`config.mk`:
```
export PLATFORM = ihp-sg13g2
export DESIGN_NAME = nco_mixer_decim_flat
export DESIGN_NICKNAME = d
export VERILOG_FILES = /design/src/rtl/nco_mixer_decim_if.sv /design/src/rtl/nco_mixer_decim.sv /design/src/flat_wrapper.sv
export SDC_FILE = /design/constraint.sdc
export NUM_CORES = 1
export LEC_CHECK = 0
export ABC_AREA = 1
export BUFFER_PORTS_ARGS = -buffer_cell sg13g2_buf_4
export CELL_PAD_IN_SITES_DETAIL_PLACEMENT = 1
export CELL_PAD_IN_SITES_GLOBAL_PLACEMENT = 1
export CORE_MARGIN = 20
export CORE_UTILIZATION = 40
export CTS_BUF_LIST = sg13g2_buf_2
export CTS_CLUSTER_DIAMETER = 50
export DETAILED_ROUTE_END_ITERATION = 8
export PLACE_DENSITY_LB_ADDON = 0.1
export SLEW_MARGIN = 20
export SYNTH_ARGS = -nofsm -noshare
export SYNTH_HDL_FRONTEND = slang
export SYNTH_SLANG_ARGS = --single-unit
```
`constraint.sdc`:
```
create_clock -name CLK -period 1.8 [get_ports CLK]
set_clock_uncertainty 0.05 [all_clocks]
set_input_delay 0.36 -clock CLK [delete_from_list [all_inputs] [get_ports CLK]]
set_output_delay 0.36 -clock CLK [all_outputs]
set_load 0.01 [all_outputs]
```
`src/rtl/nco_mixer_decim_if.sv`:
```
// Configuration, RF input and decimated I/Q output bundle of the NCO mixer/decimator.
// The slave modport is the DSP block itself; the master side is the config/RF source and AM detector.
interface nco_mixer_decim_if #(
    parameter int ACC_W = 20,
    parameter int OUT_W = 16
);
    logic                    rf_in;
    logic [ACC_W-1:0]        phase_inc;
    logic [2:0]              gain;
    logic signed [OUT_W-1:0] i_out;
    logic signed [OUT_W-1:0] q_out;
    logic                    out_valid;

    modport slave (
        input  rf_in, phase_inc, gain,
        output i_out, q_out, out_valid
    );

    modport master (
        output rf_in, phase_inc, gain,
        input  i_out, q_out, out_valid
    );
endinterface

```
`src/rtl/nco_mixer_decim.sv`:
```
// Quadrature square-wave NCO, 1-bit RF mixer and integrate-and-dump decimator
// producing gain-scaled, saturated I/Q samples once per frame of 2^DEC_LOG2 cycles.
module nco_mixer_decim #(
    parameter int ACC_W    = 20,
    parameter int DEC_LOG2 = 6,
    parameter int OUT_W    = 16
) (
    input  logic              CLK,
    input  logic              RSTb,
    nco_mixer_decim_if.slave  bus
);
    localparam int INT_W = DEC_LOG2 + 2;
    localparam int SH_W  = DEC_LOG2 + 9;
    localparam int CMP_W = ((SH_W > OUT_W) ? SH_W : OUT_W) + 1;

    localparam logic [ACC_W-1:0]        INC_DEF = ACC_W'(20'h071F3);
    localparam logic [2:0]              GAIN_DEF = 3'd5;
    localparam logic signed [INT_W-1:0] ONE     = INT_W'(1);
    localparam logic signed [INT_W-1:0] NEG_ONE = -INT_W'(1);

    function automatic logic signed [SH_W-1:0] shift_gain(
        input logic signed [INT_W-1:0] s,
        input logic [2:0]              g
    );
        logic signed [SH_W-1:0] e;
        e = SH_W'(s);
        return e <<< g;
    endfunction

    function automatic logic signed [OUT_W-1:0] sat_out(input logic signed [SH_W-1:0] v);
        logic signed [CMP_W-1:0] w;
        logic signed [CMP_W-1:0] hi;
        logic signed [CMP_W-1:0] lo;
        w  = CMP_W'(v);
        hi = CMP_W'((1 <<< (OUT_W - 1)) - 1);
        lo = -hi - CMP_W'(1);
        if (w > hi)
            return hi[OUT_W-1:0];
        else if (w < lo)
            return lo[OUT_W-1:0];
        else
            return w[OUT_W-1:0];
    endfunction

    logic                    rf_q1, rf_q2;
    logic [ACC_W-1:0]        acc;
    logic [ACC_W-1:0]        inc_sh;
    logic [2:0]              gain_sh;
    logic [DEC_LOG2-1:0]     dec_cnt;
    logic signed [INT_W-1:0] int_i, int_q;
    logic signed [OUT_W-1:0] i_out_r, q_out_r;
    logic                    out_valid_r;

    // Mixer stage: LO quadrant and RF sign combined into +/-1 products
    logic [1:0]              qd;
    logic                    lo_i_neg, lo_q_neg, rf_neg;
    logic signed [INT_W-1:0] m_i, m_q;
    logic signed [INT_W-1:0] sum_i, sum_q;
    logic                    dump;

    assign qd       = acc[ACC_W-1 -: 2];
    assign lo_i_neg = qd[1] ^ qd[0];
    assign lo_q_neg = qd[1];
    assign rf_neg   = ~rf_q2;
    assign m_i      = (rf_neg == lo_i_neg) ? ONE : NEG_ONE;
    assign m_q      = (rf_neg == lo_q_neg) ? ONE : NEG_ONE;
    assign sum_i    = int_i + m_i;
    assign sum_q    = int_q + m_q;
    assign dump     = (dec_cnt == {DEC_LOG2{1'b1}});

    // Integrate-and-dump stage; shadow config swaps only at a frame boundary
    always_ff @(posedge CLK) begin
        if (!RSTb) begin
            rf_q1       <= 1'b0;
            rf_q2       <= 1'b0;
            acc         <= '0;
            inc_sh      <= INC_DEF;
            gain_sh     <= GAIN_DEF;
            dec_cnt     <= '0;
            int_i       <= '0;
            int_q       <= '0;
            i_out_r     <= '0;
            q_out_r     <= '0;
            out_valid_r <= 1'b0;
        end else begin
            rf_q1       <= bus.rf_in;
            rf_q2       <= rf_q1;
            acc         <= acc + inc_sh;
            dec_cnt     <= dec_cnt + DEC_LOG2'(1);
            out_valid_r <= dump;
            if (dump) begin
                int_i   <= '0;
                int_q   <= '0;
                i_out_r <= sat_out(shift_gain(sum_i, gain_sh));
                q_out_r <= sat_out(shift_gain(sum_q, gain_sh));
                inc_sh  <= bus.phase_inc;
                gain_sh <= bus.gain;
            end else begin
                int_i   <= sum_i;
                int_q   <= sum_q;
            end
        end
    end

    assign bus.i_out     = i_out_r;
    assign bus.q_out     = q_out_r;
    assign bus.out_valid = out_valid_r;
endmodule

```
`src/flat_wrapper.sv`:
```
// flat-port wrapper written by rule: the top's interface ports become plain ports
module nco_mixer_decim_flat 
#(
    parameter int ACC_W    = 20,
    parameter int DEC_LOG2 = 6,
    parameter int OUT_W    = 16
)
  (CLK, RSTb, bus_rf_in, bus_phase_inc, bus_gain, bus_i_out, bus_q_out, bus_out_valid);
  nco_mixer_decim_if #(.ACC_W(ACC_W), .OUT_W(OUT_W)) bus_i ();
  input  logic CLK;
  input  logic RSTb;
  input wire logic [$bits(bus_i.rf_in)-1:0] bus_rf_in;
  input wire logic [$bits(bus_i.phase_inc)-1:0] bus_phase_inc;
  input wire logic [$bits(bus_i.gain)-1:0] bus_gain;
  output wire logic [$bits(bus_i.i_out)-1:0] bus_i_out;
  output wire logic [$bits(bus_i.q_out)-1:0] bus_q_out;
  output wire logic [$bits(bus_i.out_valid)-1:0] bus_out_valid;
  assign bus_i.rf_in = bus_rf_in;
  assign bus_i.phase_inc = bus_phase_inc;
  assign bus_i.gain = bus_gain;
  assign bus_i_out = bus_i.i_out;
  assign bus_q_out = bus_i.q_out;
  assign bus_out_valid = bus_i.out_valid;
  nco_mixer_decim #(.ACC_W(ACC_W), .DEC_LOG2(DEC_LOG2), .OUT_W(OUT_W)) u_core (.CLK(CLK), .RSTb(RSTb), .bus(bus_i));
endmodule
```
### Yosys cells after proc, flatten, opt, wreduce, memory -nomap -nowiden

Cells that the tools add are included.

| word-level totals | value |
|---|---|
| flip-flop bits (word level) | 100 |
| bits of input ports | 26 |
| output and inout bits | 33 |
| word-level logic and storage cells | 34 |

| operators by class | value |
|---|---|
| $add $sub $neg | 4 |
| magnitude comparators | 4 |
| equal/unequal tests | 3 |
| shift operators | 2 |
| multiplexer cells | 6 |
| bitwise logic cells | 3 |
| reduce and logical (&&, ||, !) cells | 1 |

Operator list:

| cell | number |
|---|---|
| $mux 16 | 4 |
| $gt 15x16->1 const B | 2 |
| $lt 15x16->1 const B | 2 |
| $sshl 8x3->15 | 2 |
| $add 20x20->20 | 1 |
| $add 8x8->8 | 2 |
| $mux 8 | 2 |
| $add 6x1->6 const B | 1 |
| $eq 6x6->1 const B | 1 |
| $eq 1x1->1 | 2 |
| $not 1->1 | 2 |
| $reduce_or 2->1 | 1 |
| $xor 1x1->1 | 1 |

### Depth between registers and ports, before layout

Gate-level depths: netlist of the first run.

| logic depth | value |
|---|---|
| depth after elaboration | 8 |
| gate-level depth with buffers | 23 |
| depth with buffers taken out | 23 |

### Worst setup path after synthesis of the first run

OpenSTA, ideal clock, no wires.

| path | value |
|---|---|
| kind | register to register |
| start point | register u_core.acc[19] |
| end point | register u_core.q_out_r[12], in the netlist u_core.bus.q_out[12] |
| library setup time | 130 ps |
| arrival time | 1,482 ps |
| data required time | 1,620 ps |
| path slack | 138 ps |
| stages on the path, launching flop included | 24 |
| path buffers | 1 |
| clock period less this slack | 1,662 ps |
| cell sequence | dfrbpq_1 > inv_2 > nand2_2 > nand2_2 > buf_8 > xnor2_1 > nor2_2 > a21oi_2 > a21oi_2 > a21oi_2 > nand2_2 > nand2_2 > or2_1 > nand2_1 > nand2b_2 > nand2_2 > inv_2 > nor2_2 > inv_1 > o21ai_1 > nand2_1 > nand2_1 > nand2_1 > o21ai_1 |

| on the way | value |
|---|---|
| word-level cells in the longest chain between the ends | 7 |
| elaborated cells between the ends (all ways) | 8 |
| classes of those cells | 1 x add/sub; 2 x order compare; 1 x eq/ne; 1 x shift; 3 x mux |

Ends and longest elaborated chain:

| item | line | RTL |
|---|---|---|
| start, declared | nco_mixer_decim.sv:46 | `logic [ACC_W-1:0] acc;` |
| start signal, assigned | nco_mixer_decim.sv:88 | `acc <= acc + inc_sh;` |
| $eq 1x1->1 * | nco_mixer_decim.sv:66 | `assign m_q = (rf_neg == lo_q_neg) ? ONE : NEG_ONE;` |
| $mux 8 * | nco_mixer_decim.sv:66 |  |
| $add 8x8->8 * | nco_mixer_decim.sv:68 | `assign sum_q = int_q + m_q;` |
| $sshl 8x3->15 * | nco_mixer_decim.sv:27 | `return e <<< g;` |
| $lt 15x16->1 | nco_mixer_decim.sv:39 | `else if (w < lo)` |
| $mux 16 | nco_mixer_decim.sv:39 |  |
| $mux 16 * | nco_mixer_decim.sv:37 | `if (w > hi)` |
| end signal, assigned | nco_mixer_decim.sv:95 | `q_out_r <= sat_out(shift_gain(sum_q, gain_sh));` |
| end, declared | nco_mixer_decim.sv:51 | `logic signed [OUT_W-1:0] i_out_r, q_out_r;` |

Mark *: on every way between the ends. The rest lies on a longest branch, timed or not.
A chain may end at the register's enable or synchronous reset.

### Worst setup path in the final report of the first run

| path | value |
|---|---|
| start point | register u_core.acc[0] |
| end point | register u_core.acc[16] |

| on the way | value |
|---|---|
| word-level cells in the longest chain between the ends | 1 |

Ends and longest elaborated chain:

| item | line |
|---|---|
| $add 20x20->20 | nco_mixer_decim.sv:88 |

Every way passes these cells.

==> key figures, run 1 <==
Finish
  – Fill cell total of the finished layout: between 1,500 and 2,000
  – Final design utilization: 0.5371
  – Proportion of layout cells with a drive suffix above 1: 0.1972
  – Synthesis-to-layout area growth: 29.63%
  – FF+latch area: 4808 µm²
  – Post-route non-filler standard cell count: a little under 1,000
  – Footprint of the multi-input gates: around 4300 µm²
  – Number of nets in the final layout: between 900 and 1,000
  – Ant diodes: 0

Outcome
  – Outcome: complete, but fails checks
  – Failing checks: max-fanout violations, negative setup slack

Yosys
  – Top post-synthesis cells by count: sg13g2_nand2_1 (123), sg13g2_dfrbpq_1 (98), sg13g2_inv_1 (89)
  – Proportion of netlist area held by the largest area contributor: 0.4928
  – Count of different cell masters after synthesis: 28
  – Yosys warning total: 1
  – Register area share after synthesis: 0.4928
  – Mapped Area: 9743 µm²
  – Post-synthesis area per instance: 14.33 µm²
  – Most used DFF post-synth: sg13g2_dfrbpq_1
  – Post-Synthesis Cells: 680
  – Leading post-synthesis cells by cell area: sg13g2_dfrbpq_1 (49%), sg13g2_nand2_1 (9.2%), sg13g2_o21ai_1 (6.4%), sg13g2_inv_1 (5.0%), sg13g2_nor2_1 (4.5%)
  – Post-synthesis sequential element count: 98
  – Most instantiated library cell after synthesis: sg13g2_nand2_1
  – Cell type with the largest total area after synthesis: sg13g2_dfrbpq_1

Clock network
  – Clock transition time at the flip-flop clock pins of the worst setup and hold paths: 0.09 ns
  – H-tree levels: 4
  – CTS tree: built
  – Clock insertion delay at the later pin of the skew report: 0.38 ns
  – Maximum root-to-sink buffer count: 2
  – TritonCTS Buffers: 17
  – Root buf cell: sg13g2_buf_2
  – Number of clock sinks: 98

Detailed routing
  – Mean routed wirelength per cell: 21.92 µm
  – First-pass iteration count of the detailed router: 4
  – Vias per inst: between 5 and 6
  – Post-detailed-routing wire length: 21,570 µm
  – Via count: roughly 5,000
  – DRC violations left: 0
  – Antenna-violating nets left: 0
  – Drt initial violations: 268

Pwr
  – Switching portion of total power: 0.2799
  – Net switching power of the design: 1.590 mW
  – Clock Power Share: 0.127
  – Part of the total power dissipated in combinational logic: 0.315
  – IR drop worst, VDD: 5.886 mV
  – Internal: 4.090 mW
  – Reg power frac: 0.558
  – Leakage Power: 636.8 nW
  – Total chip power: 5.681 mW
  – Power density cells: 449.8 nW/µm²

STA
  – Total count of max-transition violations in the final report: 0
  – RSZ-0062 raised after global routing: yes
  – Final Cycle Share: 1.093
  – Worst-Margin Slew: ~0.22 ns
  – Worst slew margin relative to its limit: 0.9118
  – Post-route minimum period: 1.967 ns
  – Final setup violation count: 27
  – Final-layout setup total negative slack: -2.568 ns
  – Final-report hold violation count: 0
  – Fmax: 508.3 MHz
  – Number of max-fanout violations in the final report: 1
  – Final setup slack of the worst path: -0.1673 ns

Global route
  – Antenna violations before repair: 0
  – Total track usage: 0.07576
  – Remaining global-route overflow: 0
  – Global-route wire length before repair: approximately 34,000 µm
  – Maximum number of pins on one net before global-route repair: 17
  – Number of global-route vias before repair: 5,244

Placement
  – Detailed Place HPWL: 15,720 µm
  – Gpl congestion: between 0.5 and 0.6
  – Number of buffers inserted by port buffering: 58
  – Number of cells in the design after placement: just under 900

Critical path
  – Slowest cell on crit path: sg13g2_dfrbpq_2
  – Type of the setup path with the least slack: reg -> reg
  – Max Fanout on Critical Path: 2
  – Capturing element type of the critical path: register
  – Max stage delay on crit path: about 0.22 ns
  – CP Cell Sequence: nand2_2 -> o21ai_1 -> nand2_2 -> nand2_2 -> nand2_2 -> nand3_1 -> nand3_1 -> buf_1 -> nand2_2 -> nand2_2 -> nand3_1 -> nand4_1 -> nand2b_2 -> buf_2 -> nand2_2 -> nand2b_2 -> nand2_2 -> nand2b_2 -> nand3_1 -> nand3_1 -> nand2_1 -> nor2_2
  – Crit path top cell by count: sg13g2_nand2_2
  – Crit path arrival time: roughly 2.2 ns
  – Critical path buffers and inverters: 2
  – Crit path launch type: register
  – Required time of the worst setup path: 2.00 ns
  – CP top delay family: simple AND/OR/NAND/NOR gates

Die
  – Well-tap cell count: 0
  – Chip width: 196.1 µm
  – Die Footprint: between 30,000 and 40,000 µm²
  – Starting Density: 0.4144
  – I/O pin total: 59
  – Area of the core: about 24,000 µm²
  – Die Span Y: 196.1 µm
  – Site Rows: 40

Flow run
  – Max-Cap Viols: 0

Hold path
  – Worst min-delay path category: in -> reg
## per-stage QoR
| stage | hold WS (ns) | cell area, µm² | worst slack, ns |
|---|---|---|---|
| after global placement | 0.1982 | 11590 | -0.02209 |
| after detailed placement | 0.2080 | 11590 | -0.1168 |
| final | 0.08504 | 12630 | -0.1673 |
| after global routing | 0.01043 | 12630 | -0.3451 |
| after floorplan | 0.1912 | 10450 | 0.1384 |
| after CTS | 0.06451 | 12340 | -0.06319 |
## routing by layer
metal	vias to the layer above	wire, µm	GRT usage
Metal1	2699	-	-
Metal2	2191	12570	0.2031
Metal3	73	8466	0.1090
Metal4	0	531	0.002065
Metal5	-	0	0
## power groups by stage
stage	logic, mW	registers [mW]	clock network, mW
5_1_grt	1.97	3.17	0.837
3_5_place_dp	1.34	3.23	0
2_1_floorplan	0.971	3.21	0
3_3_place_gp	1.30	3.23	0
6_report	1.79	3.17	0.723
4_1_cts	1.53	3.16	0.756
## kinds of logic after synthesis
family / count (synthesis) / synth area share
AO/OA/AOI/OAI: 136 / 0.1333
XOR/XNOR: 27 / 0.04023
buffers and inverters: 121 / 0.07840
flip-flops: 98 / 0.4928
other: 1 / 0.0007449
AND/OR/NAND/NOR: 297 / 0.2546
## worst register-to-register path, stage delays in order, from the launching register on
cell and delay (ns):
sg13g2_dfrbpq_2 0.22, sg13g2_nand2_2 0.06, sg13g2_o21ai_1 0.15, sg13g2_nand2_2 0.08
sg13g2_nand2_2 0.05, sg13g2_nand2_2 0.05, sg13g2_nand3_1 0.06, sg13g2_nand3_1 0.15
sg13g2_buf_1 0.11, sg13g2_nand2_2 0.04, sg13g2_nand2_2 0.04, sg13g2_nand3_1 0.06
sg13g2_nand4_1 0.13, sg13g2_nand2b_2 0.06, sg13g2_buf_2 0.08, sg13g2_nand2_2 0.04
sg13g2_nand2b_2 0.04, sg13g2_nand2_2 0.05, sg13g2_nand2b_2 0.04, sg13g2_nand3_1 0.09
sg13g2_nand3_1 0.06, sg13g2_nand2_1 0.07, sg13g2_nor2_2 0.07
## worst paths after layout
| path | startpoint | cells past startpoint | slack, ns | endpoint |
|---|---|---|---|---|
| max reg2reg | u_core.acc[0] | 22 | -0.17 | u_core.acc[16] |
| max | u_core.acc[0] | 22 | -0.17 | u_core.acc[16] |
| min reg2reg | u_core.rf_q1 | 2 | 0.23 | u_core.rf_q2 |
| min | bus_phase_inc[1] | 3 | 0.09 | u_core.inc_sh[1] |
## flip-flops by register name, indices dropped and copies added, names as in the netlist
name,count
u_core.int_i,8
u_core.int_q,8
u_core.bus.out_valid,1
u_core.gain_sh,3
u_core.rf_q2,1
u_core.bus.i_out,15
u_core.inc_sh,20
u_core.bus.q_out,15
u_core.dec_cnt,6
u_core.rf_q1,1
u_core.acc,20
## placed cells by master, fill, tap and decap left out, drive strengths merged
cell,count
a22oi,12
or2,1
inv,108
nor2b,15
xnor2,16
a21oi,52
xor2,11
nor2,65
tiehi,98
nand2b,19
dfrbpq,98
nand3,21
a21o,3
and2,7
nand2,160
buf,220
nand3b,1
o21ai,69
nor3,7
nand4,1
## final cells by class
| cell class | count | area share |
|---|---|---|
| flip-flops and latches | 98 | 0.3807 |
| multi-input cells | 460 | 0.3415 |
| repair buffers | 203 | 0.1615 |
| tie cells | 98 | 0.05631 |
| inverters | 94 | 0.04180 |
| clock buffers | 17 | 0.01221 |
| clock inverters | 14 | 0.006034 |
## timing repair
action / 4_1_cts / 5_1_grt
setup buffers: 57 / 30
hold buffers: 0 / 0
endpoints found under the setup margin: 23 / 50
gates cloned: 0 / 0
pin swaps: 8 / 23
resized for setup: 30 / 34
No activity file was read; power rests on OpenSTA's default activity.
==> inputs of run 2 (changes only) <==
- CORE_UTILIZATION: 40 -> 46
- CTS_BUF_LIST: sg13g2_buf_2 -> default
==> run 2 against run 1 <==
Against the previous run:
- the flow still finishes with violations (max-fanout violations, negative setup slack)
- hold slack gained 0.080 ns
- worst setup slack got worse by 0.065 ns
- total power increased by 27%
- first-iteration DRC count grew 48%
- flip-flop and latch count did not move
- global-route usage rose by 1.8 points
- critical path depth increased by 2
- cell area is 4.7% higher
- highest routed layer unchanged
==> key figures, run 2 (synthesized netlist as in run 1, its figures left out) <==
Outcome
  – Outcome: complete, but fails checks
  – Failing checks: max-fanout violations, negative setup slack

Critical path
  – Type of the setup path with the least slack: reg -> reg
  – Critical register-to-register path startpoint: u_core.acc[0]
  – Max Fanout on Critical Path: 3
  – Crit path arrival time: 2.16 ns
  – Reg2reg path depth: 24
  – Reg-to-reg setup timing slack: -0.23 ns
  – Capturing element type of the critical path: register
  – Timing startpoint of the critical path: u_core.acc[0]
  – Worst Setup EP: u_core.acc[19]
  – Required time of the worst setup path: 1.93 ns
  – Crit path launch type: register
  – Capture point of the worst reg-to-reg path: u_core.acc[19]

Global route
  – Number of global-route vias before repair: 5,534
  – Antenna violations before repair: 0
  – Global-route wire length before repair: 37,180 µm
  – Maximum number of pins on one net before global-route repair: 17
  – Total track usage: 0.09408
  – Remaining global-route overflow: 0

Detailed routing
  – Vias per inst: about 5.4
  – Post-detailed-routing wire length: about 25,000 µm
  – Mean routed wirelength per cell: 25.23 µm
  – First-pass iteration count of the detailed router: 4
  – Metal4 Wirelength: ~970 µm
  – Routed length on Metal3: 9385 µm
  – DRC violations left: 0
  – Antenna-violating nets left: 0
  – Metal2 WL: around 14,000 µm
  – Via count: ~5,300
  – Drt initial violations: 396

Hold path
  – Worst min-delay path category: in -> reg

Die
  – Chip width: 185.5 µm
  – Well-tap cell count: 0
  – Die Span Y: 185.5 µm
  – Area of the core: 20,270 µm²
  – Site Rows: 37
  – Starting Density: 0.4806
  – Die Footprint: 34,420 µm²
  – I/O pin total: 59

Placement
  – Detailed Place HPWL: 16,090 µm
  – Placed cell area: 11,550 µm²
  – Gpl congestion: 0.5151
  – Number of buffers inserted by port buffering: 58

Pwr
  – Leakage Power: 407.6 nW
  – Switching portion of total power: 0.2631
  – Total chip power: 7.223 mW
  – Clock Power Share: 0.287
  – IR drop worst, VDD: 30.07 mV
  – Internal: 5.322 mW
  – Power density cells: 546.0 nW/µm²
  – Part of the total power dissipated in combinational logic: 0.267
  – Net switching power of the design: about 1.9 mW
  – Reg power frac: 0.445

Clock network
  – TritonCTS Buffers: 17
  – Number of clock sinks: roughly 100
  – Maximum root-to-sink buffer count: 2
  – Clock insertion delay at the later pin of the skew report: 0.30 ns
  – H-tree levels: 4
  – CTS tree: built
  – Root buf cell: sg13g2_buf_8
  – Clock transition time at the flip-flop clock pins of the worst setup and hold paths: 0.03 ns

STA
  – Final-layout setup total negative slack: -3.431 ns
  – Fmax: 492.1 MHz
  – Final Cycle Share: 1.129
  – Final-report hold violation count: 0
  – Minimum hold slack: 0.1655 ns
  – Final setup slack of the worst path: -0.2320 ns
  – Final setup violation count: 29
  – RSZ-0062 raised after global routing: yes
  – Number of max-fanout violations in the final report: 1
  – Post-route minimum period: 2.032 ns
  – Total count of max-transition violations in the final report: 0
  – Worst slew margin relative to its limit: 0.9013
  – Worst-Margin Slew: 0.2474 ns

Flow run
  – Max-Cap Viols: 0

Finish
  – Fill cell total of the finished layout: 1,426
  – Final standard cell area without fillers: 13,230 µm²
  – Commonest cells after routing, fill and taps aside: sg13g2_buf_1 (115), sg13g2_nand2_1 (104), sg13g2_inv_1 (99)
  – Proportion of layout cells with a drive suffix above 1: 0.2220
  – Largest registers ranked by flip-flop count: u_core.acc (20), u_core.inc_sh (20)
  – Ant diodes: 0
  – Synthesis-to-layout area growth: 35.77%
  – Most common library cell in the layout ignoring fill and taps: sg13g2_buf_1
  – Number of nets in the final layout: 996
==> run 2: worst min-delay path by stage <==
stage                     slack [ns]    startpoint           end  cells after the start
final                           0.17     bus_rf_in  u_core.rf_q1                      3
after global routing            0.16     bus_rf_in  u_core.rf_q1                      3
after CTS                       0.16     bus_rf_in  u_core.rf_q1                      3
after detailed placement        0.20  u_core.rf_q1  u_core.rf_q2                      2
after global placement          0.20  u_core.rf_q1  u_core.rf_q2                      2
after floorplan                 0.19  u_core.rf_q1  u_core.rf_q2                      2
==> run 2: per-stage QoR <==
step	worst slack (ns)	util	std cells
2_1_floorplan	0.1384	-	777
3_3_place_gp	-0.06835	0.5694	876
3_5_place_dp	-0.1203	0.5694	876
4_1_cts	-0.1099	0.6389	972
5_1_grt	-0.3989	0.6525	982
6_report	-0.2320	0.6525	982
==> run 2: power by group through the flow <==
stage,combinational (mW),sequential [mW],clock (mW)
after CTS,1.64,3.21,2.07
after global placement,1.28,3.23,0
final,1.93,3.22,2.07
after global routing,2.12,3.23,2.18
after floorplan,0.971,3.21,0
after detailed placement,1.34,3.24,0
==> run 2: per-layer routing <==
layer | GRT usage | share of wire | up-vias
Metal1 | - | - | 2707
Metal2 | 0.2583 | 0.58 | 2495
Metal3 | 0.1302 | 0.38 | 143
Metal4 | 0.003160 | 0.039 | 0
Metal5 | 0 | 0 | -
==> run 2: worst max-delay path: stages (launching register included) <==
cell,delay (ns)
sg13g2_dfrbpq_2,0.19
sg13g2_nand2_2,0.05
sg13g2_o21ai_1,0.19
sg13g2_nand2_2,0.10
sg13g2_nand2_2,0.05
sg13g2_nand2_2,0.05
sg13g2_nand3_1,0.06
sg13g2_nand3_1,0.14
sg13g2_buf_1,0.11
sg13g2_nand2_2,0.04
sg13g2_nand3_1,0.11
sg13g2_nand2_2,0.06
sg13g2_nand2_2,0.05
sg13g2_nand2_2,0.05
sg13g2_nand2_2,0.05
sg13g2_nand2_2,0.05
sg13g2_nand2_2,0.05
sg13g2_nand2_2,0.05
sg13g2_nand2_2,0.05
sg13g2_nand2_2,0.04
sg13g2_nand2_2,0.07
sg13g2_nand2_2,0.07
sg13g2_nand2_2,0.05
sg13g2_nand2b_2,0.04
sg13g2_nor2b_2,0.09
==> run 2: timing repair <==
item	CTS	global route
hold buffers	0	0
setup buffers	65	33
pin swaps	19	31
gates resized for setup	27	55
setup endpoints to repair	22	67
==> run 2: final cells by class <==
class,count,area [µm²],area share
Clock buffer,17,749.3,0.05665
Clock inverter,14,76.20,0.005761
Inverter,94,528.0,0.03991
Multi-Input combinational cell,460,4367,0.3301
Sequential cell,98,4812,0.3637
Tie cell,98,711.2,0.05376
Timing Repair Buffer,201,1985,0.1500
==> inputs of run 3 (changes only) <==
- CTS_CLUSTER_DIAMETER: 50 -> 100
- GPL_TIMING_DRIVEN: default -> 0
- SLEW_MARGIN: 20 -> 40
==> run 3 against run 2 <==
Against the previous run:
- the flow still finishes with violations (max-fanout violations, negative setup slack)
- largest power group unchanged
- flip-flop and latch count unchanged
- clock power about the same
- utilization down 0.28 points
- critical endpoint is now u_core.bus.i_out[11]
==> key figures, run 3 (synthesized netlist as in run 1, its figures left out) <==
Outcome
  – Outcome: complete, but fails checks
  – Failing checks: max-fanout violations, negative setup slack

STA
  – Worst-Margin Slew: 0.2643 ns
  – Final-report hold violation count: 0
  – Final setup violation count: 38
  – Total count of max-transition violations in the final report: 0
  – Number of max-fanout violations in the final report: 1
  – Minimum hold slack: between 0.15 and 0.2 ns
  – Post-route minimum period: 2.226 ns
  – RSZ-0062 raised after global routing: yes
  – Final Cycle Share: 1.237
  – Worst slew margin relative to its limit: 0.8946
  – Final-layout setup total negative slack: -5.784 ns
  – Fmax: approximately 450 MHz
  – Final setup slack of the worst path: -0.4261 ns

Pwr
  – IR drop worst, VDD: ~9 mV
  – Internal: 5.190 mW
  – Total chip power: 7.008 mW
  – Part of the total power dissipated in combinational logic: 0.249
  – Leakage Power: 418.9 nW
  – Clock Power Share: 0.293
  – Power density cells: approximately 530 nW/µm²
  – Net switching power of the design: 1.818 mW
  – Switching portion of total power: 0.2595
  – Reg power frac: 0.457

Die
  – Site Rows: 37
  – Die Footprint: 34,420 µm²
  – Starting Density: 0.4806
  – Area of the core: 20,270 µm²
  – Chip width: about 190 µm
  – Die Span Y: 185.5 µm
  – Well-tap cell count: 0
  – I/O pin total: 59

Clock network
  – Maximum root-to-sink buffer count: 2
  – CTS tree: built
  – H-tree levels: 4
  – Clock insertion delay at the later pin of the skew report: around 0.30 ns
  – TritonCTS Buffers: 17
  – Number of hold-repair buffers added at the cts stage: 0
  – Number of clock sinks: 98
  – Clock transition time at the flip-flop clock pins of the worst setup and hold paths: 0.03 ns
  – Root buf cell: sg13g2_buf_8

Critical path
  – Crit path arrival time: 2.35 ns
  – Required time of the worst setup path: 1.93 ns
  – Capturing element type of the critical path: register
  – Capture point of the worst reg-to-reg path: u_core.bus.i_out[11]
  – Critical register-to-register path startpoint: u_core.rf_q2
  – Type of the setup path with the least slack: reg -> reg
  – Max Fanout on Critical Path: 5
  – Reg2reg path depth: 21
  – Reg-to-reg setup timing slack: -0.43 ns
  – Crit path launch type: register
  – Timing startpoint of the critical path: u_core.rf_q2

Finish
  – Synthesis-to-layout area growth: 35.20%
  – Commonest cells after routing, fill and taps aside: sg13g2_nand2_1 (105), sg13g2_inv_1 (100), sg13g2_tiehi (98)
  – Fill cell total of the finished layout: approximately 1,400
  – Number of nets in the final layout: 981
  – Ant diodes: 0
  – Proportion of layout cells with a drive suffix above 1: 0.2151
  – Most common library cell in the layout ignoring fill and taps: sg13g2_nand2_1
  – Largest registers ranked by flip-flop count: u_core.acc (20), u_core.inc_sh (20)

Hold path
  – Worst min-delay path category: in -> reg
  – Worst hold path startpoint: bus_phase_inc[16]
  – Endpoint, Worst Hold: u_core.inc_sh[16]
  – Number of stages on the worst hold path: 3

Global route
  – Remaining global-route overflow: 0
  – Global-route wire length before repair: approximately 37,000 µm
  – Antenna violations before repair: 0
  – Number of global-route vias before repair: around 5,400
  – Total track usage: 0.09627
  – Maximum number of pins on one net before global-route repair: 17

Placement
  – Gpl congestion: 0.5006
  – Detailed Place HPWL: 16,990 µm
  – Number of buffers inserted by port buffering: 57

Detailed routing
  – Via count: 5,288
  – Vias per inst: roughly 5.5
  – First-pass iteration count of the detailed router: 4
  – Mean routed wirelength per cell: 26.49 µm
  – Post-detailed-routing wire length: 25,610 µm
  – Antenna-violating nets left: 0
  – Drt initial violations: approximately 310
  – DRC violations left: 0

Flow run
  – Max-Cap Viols: 0
==> run 3: how the worst max path moves through the flow <==
stage | to | slack, ns | cells past startpoint
finish | u_core.bus.i_out[11] | -0.43 | 21
global route | u_core.bus.i_out[11] | -0.56 | 21
detailed placement | u_core.bus.i_out[10] | -0.46 | 20
CTS | u_core.bus.i_out[11] | -0.28 | 22
global placement | u_core.bus.i_out[11] | -0.13 | 21
floorplan | u_core.bus.q_out[12] | 0.14 | 23
==> run 3: critical path, stage by stage, from the launching register on <==
cell	delay [ns]
sg13g2_dfrbpq_1	0.20
sg13g2_inv_2	0.03
sg13g2_nand2_2	0.03
sg13g2_nand2_2	0.09
sg13g2_xnor2_1	0.11
sg13g2_buf_2	0.10
sg13g2_buf_8	0.08
sg13g2_buf_16	0.07
sg13g2_nor2_2	0.07
sg13g2_a21oi_2	0.05
sg13g2_a21oi_2	0.09
sg13g2_nand2_2	0.05
sg13g2_o21ai_1	0.07
sg13g2_buf_1	0.12
sg13g2_xnor2_1	0.11
sg13g2_inv_1	0.10
sg13g2_nor2_1	0.12
sg13g2_a21oi_1	0.12
sg13g2_nand2_1	0.12
sg13g2_nand3_1	0.13
sg13g2_a21oi_1	0.09
sg13g2_nand2b_1	0.09
==> run 3: area by class of cell <==
cell class | count | area [µm²] | share of cell area
clock inverters | 14 | 76.20 | 0.005785
flip-flops and latches | 98 | 4808 | 0.3650
inverters | 94 | 529.8 | 0.04022
tie cells | 98 | 711.2 | 0.05399
clock buffers | 17 | 749.3 | 0.05689
repair buffers | 159 | 1740 | 0.1321
plain buffers | 27 | 243.1 | 0.01846
multi-input cells | 460 | 4315 | 0.3275
==> run 3: timing repair <==
item / in CTS / in global routing
endpoints found under the setup margin: 58 / 71
setup buffers: 58 / 44
gates resized for setup: 35 / 40
pin swaps: 21 / 28
==> run 3: power by group through the flow <==
stage / registers (mW) / clock network [mW] / logic (mW)
2_1_floorplan: 3.21 / 0 / 0.971
3_3_place_gp: 3.22 / 0 / 1.20
3_5_place_dp: 3.23 / 0 / 1.27
4_1_cts: 3.20 / 2.07 / 1.49
5_1_grt: 3.22 / 2.16 / 1.91
6_report: 3.21 / 2.06 / 1.75
==> run 3: per-layer routing <==
| metal | routed length (µm) | share of wire | GRT usage |
|---|---|---|---|
| Metal3 | 10210 | 0.40 | 0.1377 |
| Metal2 | 14330 | 0.56 | 0.2585 |
| Metal5 | 0 | 0 | 0 |
| Metal4 | 1076 | 0.042 | 0.003292 |
==> run 3: through the flow <==
step           instance area (µm²)  utilization  setup WS [ns]  std cells
2_1_floorplan                10450            -         0.1384        777
3_3_place_gp                 11270       0.5561        -0.1305        834
3_5_place_dp                 11460       0.5651        -0.4639        859
4_1_cts                      12850       0.6339        -0.2823        946
5_1_grt                      13170       0.6497        -0.5645        967
6_report                     13170       0.6497        -0.4261        967
